**config.mk**
```make
export PLATFORM = asap7
export DESIGN_NAME = bsg_one_hot_ptr_sched
export DESIGN_NICKNAME = d
export VERILOG_FILES = /design/src/rtl/bsg_one_hot_ptr_sched.sv
export SDC_FILE = /design/constraint.sdc
export NUM_CORES = 1
export LEC_CHECK = 0
export BUFFER_PORTS_ARGS = -buffer_cell BUFx2_ASAP7_75t_R
export CAP_MARGIN = 20
export CORE_UTILIZATION = 40
export CORNER = TC
export CTS_CLUSTER_DIAMETER = 5
export DETAILED_ROUTE_END_ITERATION = 7
export PLACE_DENSITY = 0.69
export SLEW_MARGIN = 10
export SYNTH_ARGS = -nofsm -noshare
export SYNTH_HDL_FRONTEND = slang
export SYNTH_SLANG_ARGS = --single-unit
```
**constraint.sdc**
```tcl
# times in ps, capacitances in fF
create_clock -name clk_i -period 280 [get_ports clk_i]
set_input_delay 56 -clock clk_i [delete_from_list [all_inputs] [get_ports clk_i]]
set_output_delay 56 -clock clk_i [all_outputs]
set_load 10 [all_outputs]
```
**src/rtl/bsg_one_hot_ptr_sched.sv**
```systemverilog
// Round-robin scheduler sharing one modulo one-hot adder among els_p requesters
// to advance a shared circular one-hot pointer; results land in a one-entry slot.
//
// Handshakes: a requester i is accepted on the rising edge where v_i[i] and
// yumi_o[i] are both high; the result slot transfers on the edge where v_o and
// yumi_i are both high. yumi_i may only be raised while v_o is high.
module bsg_one_hot_ptr_sched #(
    parameter int width_p = 4,
    parameter int els_p   = 2
) (
    input  logic                       clk_i,
    input  logic                       reset_i,
    input  logic [els_p-1:0]           v_i,
    input  logic [els_p*width_p-1:0]   inc_i,
    output logic [els_p-1:0]           yumi_o,
    output logic                       v_o,
    output logic [els_p-1:0]           id_o,
    output logic [width_p-1:0]         ptr_o,
    output logic [width_p-1:0]         new_ptr_o,
    input  logic                       yumi_i,
    output logic [width_p-1:0]         ptr_r_o
);

    localparam int lg_els_lp = (els_p > 1) ? $clog2(els_p) : 1;

    logic [width_p-1:0]   ptr_r;
    logic [lg_els_lp-1:0] pri_r;
    logic [els_p-1:0]     grant;
    logic [lg_els_lp-1:0] grant_idx;
    logic                 free;
    logic [width_p-1:0]   inc_sel;
    logic [width_p-1:0]   sum;
    logic [width_p-1:0]   rot [width_p];

    assign free    = ~v_o | yumi_i;
    assign ptr_r_o = ptr_r;

    // Scan from lowest to highest priority so the highest-priority valid
    // requester is the last one written.
    always_comb begin
        logic [lg_els_lp:0]   pos;
        logic [lg_els_lp-1:0] idx;
        grant     = '0;
        grant_idx = '0;
        pos       = '0;
        idx       = '0;
        for (int j = els_p - 1; j >= 0; j--) begin
            pos = {1'b0, pri_r} + (lg_els_lp + 1)'(j);
            if (pos >= (lg_els_lp + 1)'(els_p)) begin
                pos = pos - (lg_els_lp + 1)'(els_p);
            end
            idx = pos[lg_els_lp-1:0];
            if (v_i[idx]) begin
                grant      = '0;
                grant[idx] = 1'b1;
                grant_idx  = idx;
            end
        end
    end

    assign yumi_o = (free && !reset_i) ? grant : '0;

    // Increment mux keys off the ungated grant so inc_i never feeds yumi_o.
    always_comb begin
        inc_sel = '0;
        for (int i = 0; i < els_p; i++) begin
            if (grant[i]) begin
                inc_sel = inc_sel | inc_i[i*width_p +: width_p];
            end
        end
    end

    // Modulo one-hot add: rotate the pointer left by the increment's bit index.
    for (genvar k = 0; k < width_p; k++) begin : g_rot
        logic [2*width_p-1:0] dbl;
        assign dbl    = {ptr_r, ptr_r} << k;
        assign rot[k] = inc_sel[k] ? dbl[2*width_p-1:width_p] : '0;
    end

    always_comb begin
        sum = '0;
        for (int k = 0; k < width_p; k++) begin
            sum = sum | rot[k];
        end
    end

    always_ff @(posedge clk_i) begin
        if (reset_i) begin
            ptr_r     <= width_p'(1);
            pri_r     <= '0;
            v_o       <= 1'b0;
            id_o      <= '0;
            ptr_o     <= '0;
            new_ptr_o <= '0;
        end else if (|yumi_o) begin
            ptr_r     <= sum;
            pri_r     <= (grant_idx == lg_els_lp'(els_p - 1)) ? '0
                                                              : grant_idx + lg_els_lp'(1);
            v_o       <= 1'b1;
            id_o      <= yumi_o;
            ptr_o     <= ptr_r;
            new_ptr_o <= sum;
        end else if (yumi_i) begin
            v_o <= 1'b0;
        end
    end

    always_ff @(posedge clk_i) begin
        if (!reset_i) begin
            for (int i = 0; i < els_p; i++) begin
                if (v_i[i]) begin
                    assert ($onehot(inc_i[i*width_p +: width_p]))
                    else $error("inc_i of requester %0d is not one-hot", i);
                end
            end
            assert (v_o || !yumi_i)
            else $error("yumi_i asserted while v_o is low");
        end
    end

endmodule

```
==> metrics.md, run 1 <==
| Metric | Value |
|---|---|
| Status | `completed` |
| CTS clk-pin slew, worst paths | `23 ps` |
| Synth Register Bits | `13` |
| All-Layer GR Usage | `4.973%` |
| Post-Place Setup Slack | `22.65 ps` |
| M3 Track Usage GR | `8.735%` |
| HPWL after DPL | `161 µm` |
| Critical Path Sink Type | `output port` |
| Peak supply drop | `4.084 mV` |
| Critical-path cell list | `OA21x2 -> NAND2x1 -> INVx1 -> BUFx3` |
| Top post-synthesis cells by area | `DFFHQNx1, INVx1, NAND2x1` |
| RSZ-0062 raised after global routing | `no` |
| Clock Tree Buf Depth | `2` |
| I/O pin count | `30` |
| Pleak | `10.18 nW` |
| Later-pin clock latency in the skew report | `41 ps` |
| Placeable Area | `24.14 µm²` |
| Mapped Area | `10.02 µm²` |
| Per-cell routed wire length | `1.322 µm` |
| CTS tree | `built` |
| Yosys Warn Count | `1` |
| Critical path's largest stage delay | `62 ps` |
| Non-Filler Instances | `143` |
| Post-CTS Repair Setup Buffers | `0` |
| First-pass GRT wire length | `319 µm` |
| M2 Routed Length | `78 µm` |
| Initial core utilization | `41.48%` |
| Final worst path period share | `96.51%` |
| Root buf cell | `BUFx2` |
| Avg Cell Area, Syn | `0.1268 µm²` |
| Final count of hold timing violations | `0` |
| Crit-path slowest cell | `DFFHQNx1` |
| Placed insts | `139` |
| Cell accounting for the most synthesized area | `DFFHQNx1` |
| Top cell type's share of synthesized area | `37.85%` |
| # DRC | `0` |
| Fmax | `3700 MHz` |
| Rel. slew slack | `75.22%` |
| CTS H-tree depth | `1` |
| Vias per cell | `5.566` |
| Commonest cells after routing, fill and taps aside | `BUFx2, INVx1, DFFHQNx1` |
| Seq/Total Area, Yosys | `37.85%` |
| Pwr/cell area | `13630 nW/µm²` |
| Most common cell after layout, fill and taps aside | `BUFx2` |
| NumNets Final | `121` |
| Hold-fix buffers, CTS | `0` |
| GR peak layer | `M2` |
| DR iter-0 viols | `22` |
| Die area | `49.06 µm²` |
| Gr ovfl total | `0` |
| CTS buffer count | `3` |
| Count of max-cap constraint violations | `0` |
| M3 WL post-DR | `82 µm` |
| Worst endpoint data arrival time | `214 ps` |
| Hold WC Path Type | `in2reg` |
| Worst-Margin Slew | `79.31 ps` |
| Routability cong. | `0.4812` |
| Tot Pwr | `0.1796 mW` |
| Slew Viols, Final | `0` |
| Chip height | `7.004 µm` |
| Worst Slack Setup Final | `9.763 ps` |
| Final TNS setup | `0 ps` |
| Layout area overhead | `31.59%` |
| Share of layout cells above drive strength 1 | `48.60%` |
| Drt total wl | `189 µm` |
| GR Util M2 | `10.85%` |
| Synth Instances | `79` |
| Worst hold margin | `46.00 ps` |
| Die width | `7.004 µm` |
| Critical Path Fanout Max | `9` |
| Clock sink total | `13` |
| Post-DRT Antenna Nets | `0` |
| Crit start category | `flip-flop` |
| Number of library cell types mapped by synthesis | `19` |
| ANT cells | `0` |
| FP Rows | `18` |
| Required time of the critical path | `224 ps` |
| Drt first pass iters | `2` |
| M4 WL | `17 µm` |
| # port buffers | `29` |
| Number of global-route vias before repair | `795` |
| Syn Nets | `92` |
| Largest net degree at the start of global routing | `10` |
| Clk_skew | `2.543 ps` |
| # fillers | `155` |
| Crit path kind | `reg2out` |
| Setup Viol. Count Final | `0` |
| Via count | `796` |
| M4 Usage GRT | `2.359%` |
| Tmin final | `270.2 ps` |
-- sequential cells by signal, indices dropped and copies added, names as in the netlist --
register and count:
ptr_r_o 1, pri_r 1, v_o 1, ptr_o 4, id_o 2, new_ptr_o 4
-- area by class of cell --
| cell class | count | area (µm²) | share of cell area [%] |
|---|---|---|---|
| Inverter | 18 | 0.8019 | 6.084 |
| Clock buffer | 4 | 0.2916 | 2.212 |
| Timing Repair Buffer | 29 | 2.143 | 16.26 |
| Multi-Input combinational cell | 43 | 5.103 | 38.72 |
| Sequential cell | 13 | 3.791 | 28.76 |
| Tap cell | 36 | 1.050 | 7.965 |
-- worst paths after layout --
check | start | depth (start not counted) | slack, ps | end
worst max register to register | v_o | 5 | 62 | ptr_r_o[0]
worst min-delay path | reset_i | 3 | 46 | id_o[0]
worst max-delay path | pri_r | 4 | 10 | yumi_o[0]
worst min register to register | new_ptr_o[2] | 1 | 59 | new_ptr_o[2]
-- stage by stage --
stage | cell area (µm²) | utilization [%]
after floorplan | 10.02 | -
after global placement | 12.74 | 52.78
after detailed placement | 12.74 | 52.78
after CTS | 13.17 | 54.53
after global routing | 13.18 | 54.59
final | 13.18 | 54.59
-- report_power, final --
group / internal (mW) / switching [mW]
sequential: 0.0642 / 0.00694
combinational: 0.0246 / 0.0522
clock: 0.0145 / 0.0173
-- repair_timing --
action	in CTS	in global routing
setup endpoints to repair	2	2
pin swaps	1	1
gates resized for setup	3	1
-- cell usage after synthesis, drive strengths merged --
library cell / count
OAI22: 4
OAI21: 1
DFFHQN: 13
AND2: 2
INV: 18
OA211: 5
AO32: 4
AOI22: 4
NOR2: 2
AO221: 1
OA222: 3
NAND2: 7
OA21: 6
AO21: 2
OR3: 2
BUF: 5
-- layer usage --
layer | up-vias | part of all wire, %
M7 | - | 0
M6 | 0 | 0
M5 | 0 | 5.8
M4 | 19 | 9.0
M3 | 38 | 43
M2 | 406 | 41
M1 | 333 | -
-- logic make-up after synthesis --
| group | Yosys count | synth area share (%) |
|---|---|---|
| flip-flops | 13 | 37.85 |
| buffers and inverters | 23 | 12.37 |
| AO/OA/AOI/OAI | 30 | 37.85 |
| AND/OR/NAND/NOR | 13 | 11.94 |
-- worst max-delay path, delay by kind of cell (launching register included) --
| kind | cells | cell delay [ps] |
|---|---|---|
| flip-flops | 1 | 62 |
| buffers and inverters | 2 | 41 |
| AND/OR/NAND/NOR | 1 | 27 |
| AO/OA/AOI/OAI | 1 | 42 |
No activity file was read; power rests on OpenSTA's default activity.
==> run 2: changes to the inputs <==
==> constraint.sdc (replaced) <==
# times in ps, capacitances in fF
create_clock -name clk_i -period 270 [get_ports clk_i]
set_input_delay 54 -clock clk_i [delete_from_list [all_inputs] [get_ports clk_i]]
set_output_delay 54 -clock clk_i [all_outputs]
set_load 10 [all_outputs]
==> metrics.md, run 2 (same netlist as run 1, synthesis figures left out) <==
| Metric | Value |
|---|---|
| Clk_skew | `2.995 ps` |
| Drt first pass iters | `2` |
| CTS H-tree depth | `1` |
| Critical Path Sink Type | `output port` |
| First-pass GRT wire length | `338 µm` |
| Commonest cells after routing, fill and taps aside | `BUFx2, INVx1, DFFHQNx1` |
| Gr ovfl total | `0` |
| Per-cell routed wire length | `1.342 µm` |
| Clock sink total | `13` |
| Critical path startpoint | `pri_r` |
| Count of max-cap constraint violations | `0` |
| Final TNS setup | `0 ps` |
| All-Layer GR Usage | `5.324%` |
| Placeable Area | `24.14 µm²` |
| Root buf cell | `BUFx2` |
| Largest net degree at the start of global routing | `9` |
| Most common cell after layout, fill and taps aside | `BUFx2` |
| Drt total wl | `196 µm` |
| Layout area overhead | `34.50%` |
| Pleak | `10.52 nW` |
| CTS clk-pin slew, worst paths | `24 ps` |
| # fillers | `140` |
| Initial core utilization | `41.48%` |
| Tmin final | `260.9 ps` |
| Status | `completed` |
| Chip height | `7.004 µm` |
| Die width | `7.004 µm` |
| Pwr/cell area | `13960 nW/µm²` |
| Hold WC Path Type | `in2reg` |
| HPWL after DPL | `166.1 µm` |
| Tot Pwr | `0.1881 mW` |
| M2 Routed Length | `78 µm` |
| Slew Viols, Final | `0` |
| CTS buffer count | `3` |
| Setup Viol. Count Final | `0` |
| NumNets Final | `124` |
| I/O pin count | `30` |
| Required time of the critical path | `216 ps` |
| Number of global-route vias before repair | `795` |
| Non-Filler Instances | `146` |
| Hold Startpoint | `reset_i` |
| Rel. slew slack | `75.18%` |
| Via count | `829` |
| Placed insts | `140` |
| M3 WL post-DR | `86 µm` |
| # DRC | `0` |
| Worst-Margin Slew | `79.41 ps` |
| Worst hold margin | `41.35 ps` |
| Crit path kind | `reg2out` |
| M4 WL | `19 µm` |
| Crit start category | `flip-flop` |
| Final worst path period share | `96.64%` |
| DR iter-0 viols | `24` |
| RSZ-0062 raised after global routing | `no` |
| Critical Path Fanout Max | `4` |
| Die area | `49.06 µm²` |
| Later-pin clock latency in the skew report | `41 ps` |
| Post-DRT Antenna Nets | `0` |
| RR Startpoint | `v_o` |
| Fmax | `3832 MHz` |
| Biggest regs | `new_ptr_o: 4 flops, ptr_o: 4 flops, id_o: 2 flops` |
| Worst endpoint data arrival time | `207 ps` |
| Vias per cell | `5.678` |
| Clock Tree Buf Depth | `2` |
| Final count of hold timing violations | `0` |
| Peak supply drop | `5.257 mV` |
| # port buffers | `29` |
| Share of layout cells above drive strength 1 | `50.91%` |
| FP Rows | `18` |
| CTS tree | `built` |
| ANT cells | `0` |
| Routability cong. | `0.4844` |
run 2: stage by stage:
step                util, %  worst slack, ps  instance area (µm²)
detailed placement    53.14            14.96                12.83
global route          55.80           0.7235                13.47
CTS                   55.07            1.985                13.30
finish                55.80            9.072                13.47
floorplan                 -            37.83                10.02
global placement      53.14            19.60                12.83
run 2: layout make-up:
cell class,instances,area (µm²),share of cell area [%]
Tap cell,36,1.050,7.792
Sequential cell,13,3.791,28.14
Clock buffer,4,0.2916,2.165
Multi-Input combinational cell,43,5.103,37.88
Timing Repair Buffer,32,2.435,18.07
Inverter,18,0.8019,5.952
run 2: power by group:
part,switching [mW],internal (mW),leakage (nW)
Sequential,0.00712,0.0665,2.94
Clock,0.0182,0.0150,0.273
Combinational,0.0548,0.0265,7.30
run 2: worst paths after layout:
kind,end,slack [ps],cells past startpoint
setup / recovery,yumi_o[1],9,4
hold / removal,id_o[0],41,3
setup reg to reg,ptr_r_o[0],35,6
hold reg to reg,new_ptr_o[2],59,1
run 2: layer usage:
layer / part of all wire (%) / GRT usage, %
M7: 0 / 0
M2: 40 / 10.91
M5: 6.1 / 2.929
M6: 0 / 0
M4: 9.7 / 2.949
M3: 44 / 9.570
run 2: repair_timing:
item | 4_1_cts | 5_1_grt
setup buffers | 1 | 1
gates resized for setup | 3 | 2
endpoints found under the setup margin | 2 | 2
pin swaps | 2 | 2
hold buffers | 0 | 0
run 2: critical path: stages, from the launching register on:
cell,delay [ps]
DFFHQNx1,63
NAND2x1,24
AND2x2,26
AND2x2,21
BUFx3,30
==> run 3: changes to the inputs <==
--- a/config.mk
+++ b/config.mk
@@ -7,6 +7,7 @@
 export LEC_CHECK = 0
 export BUFFER_PORTS_ARGS = -buffer_cell BUFx2_ASAP7_75t_R
 export CAP_MARGIN = 20
+export CORE_ASPECT_RATIO = 1.5
 export CORE_UTILIZATION = 40
 export CORNER = TC
 export CTS_CLUSTER_DIAMETER = 5
==> constraint.sdc (replaced) <==
# times in ps, capacitances in fF
create_clock -name clk_i -period 270 [get_ports clk_i]
set_input_delay 27 -clock clk_i [delete_from_list [all_inputs] [get_ports clk_i]]
set_output_delay 27 -clock clk_i [all_outputs]
set_load 10 [all_outputs]
==> metrics.md, run 3 (same netlist as run 1, synthesis figures left out) <==
| Metric | Value |
|---|---|
| Status | `completed` |
| Routability cong. | `0.5052` |
| HPWL after DPL | `172.9 µm` |
| M3 WL post-DR | `104 µm` |
| R2R Setup Slk | `41 ps` |
| Peak supply drop | `4.838 mV` |
| M2 Routed Length | `70 µm` |
| Via count | `802` |
| Biggest regs | `new_ptr_o: 4 flops, ptr_o: 4 flops, id_o: 2 flops` |
| CTS buffer count | `3` |
| Die area | `49.46 µm²` |
| Initial core utilization | `41.63%` |
| All-Layer GR Usage | `5.774%` |
| Reg2reg path depth | `5` |
| Pwr/cell area | `14070 nW/µm²` |
| Per-cell routed wire length | `1.384 µm` |
| RR Startpoint | `v_o` |
| Largest net degree at the start of global routing | `10` |
| FP Rows | `22` |
| R2R Path End | `new_ptr_o[0]` |
| Most common cell after layout, fill and taps aside | `BUFx2` |
| Critical Path Sink Type | `output port` |
| Root buf cell | `BUFx2` |
| NumNets Final | `121` |
| M4 WL | `24 µm` |
| I/O pin count | `30` |
| ANT cells | `0` |
| Final TNS setup | `0 ps` |
| Setup crit end | `yumi_o[0]` |
| Placeable Area | `24.06 µm²` |
| Pleak | `10.00 nW` |
| Share of layout cells above drive strength 1 | `47.66%` |
| Count of max-cap constraint violations | `0` |
| First-pass GRT wire length | `359 µm` |
| Crit start category | `flip-flop` |
| CTS tree | `built` |
| Worst endpoint data arrival time | `229 ps` |
| # fillers | `159` |
| Hold-fix buffers, CTS | `0` |
| Post-DRT Antenna Nets | `0` |
| Worst hold margin | `15.20 ps` |
| Final worst path period share | `94.69%` |
| Slew Viols, Final | `0` |
| Die width | `6.085 µm` |
| Commonest cells after routing, fill and taps aside | `BUFx2, INVx1, DFFHQNx1` |
| Critical path startpoint | `v_o` |
| Required time of the critical path | `243 ps` |
| Hold WC Path Type | `in2reg` |
| Crit path kind | `reg2out` |
| Fmax | `3912 MHz` |
| Clock Tree Buf Depth | `2` |
| Setup Viol. Count Final | `0` |
| Layout area overhead | `32.61%` |
| # DRC | `0` |
| Tmin final | `255.7 ps` |
| Final count of hold timing violations | `0` |
| Chip height | `8.128 µm` |
| CTS H-tree depth | `1` |
| Critical Path Fanout Max | `7` |
| Rel. slew slack | `76.03%` |
| RSZ-0062 raised after global routing | `no` |
| Gr ovfl total | `0` |
| Drt first pass iters | `4` |
| Drt total wl | `209 µm` |
| Clk_skew | `3.074 ps` |
| CTS clk-pin slew, worst paths | `23 ps` |
| # port buffers | `29` |
| Vias per cell | `5.311` |
| Number of global-route vias before repair | `816` |
| DR iter-0 viols | `23` |
| Clock sink total | `13` |
| Worst-Margin Slew | `76.69 ps` |
| Later-pin clock latency in the skew report | `42 ps` |
run 3: cell types whose count changed in the layout (fill, tap and decap cells not counted), sizes merged:
cell and delta:
BUF -3
run 3: per-stage QoR:
step	power (mW)	instance area (µm²)	setup slack, ps	util (%)	cells
finish	0.1869	13.28	14.35	55.21	151
global route	0.1923	13.28	1.990	55.21	151
CTS	0.1877	13.27	7.765	55.15	151
detailed placement	0.1559	12.98	43.98	53.94	147
global placement	0.1557	12.98	47.97	53.94	147
floorplan	0.1410	10.02	54.90	-	79
run 3: final cells by class:
| type | instances | area, µm² | share of cell area [%] |
|---|---|---|---|
| multi-input cells | 43 | 4.986 | 37.54 |
| inverters | 18 | 0.8019 | 6.037 |
| well taps | 44 | 1.283 | 9.660 |
| repair buffers | 29 | 2.129 | 16.03 |
| clock buffers | 4 | 0.2916 | 2.195 |
| flip-flops and latches | 13 | 3.791 | 28.54 |
run 3: worst min-delay path by stage:
stage / from / to / slack (ps) / cells after the start
after floorplan: reset_i / id_o[0] / 36 / 2
after global placement: new_ptr_o[2] / new_ptr_o[2] / 60 / 1
after detailed placement: new_ptr_o[2] / new_ptr_o[2] / 60 / 1
after CTS: reset_i / id_o[0] / 15 / 3
after global routing: reset_i / id_o[0] / 14 / 3
final: reset_i / id_o[0] / 15 / 3
run 3: worst max-delay path, stage by stage (launching register included):
cell and delay (ps):
DFFHQNx1 63, NOR2x2 18, NOR2x1 27, NAND2x1 31, INVx1 12, BUFx2 36
run 3: timing repair:
| action | CTS | global route |
|---|---|---|
| resized for setup | 0 | 1 |
| setup buffers | 0 | 0 |
| endpoints found under the setup margin | 0 | 1 |
run 3: where the power goes:
group          leakage [nW]  internal [mW]  total [mW]  switching (mW)
clock network         0.273         0.0150      0.0335          0.0185
logic                  6.78         0.0250      0.0797          0.0547
registers              2.94         0.0665      0.0737         0.00720
run 3: layer usage:
metal  vias to the layer above  part of all wire (%)  global-route usage, %
M1                         333                     -                      -
M2                         414                    33                  10.83
M3                          42                    50                  11.49
M4                          13                    11                  3.571
M5                           0                   4.8                  2.439
M6                           0                     0                      0
M7                           -                     0                      0
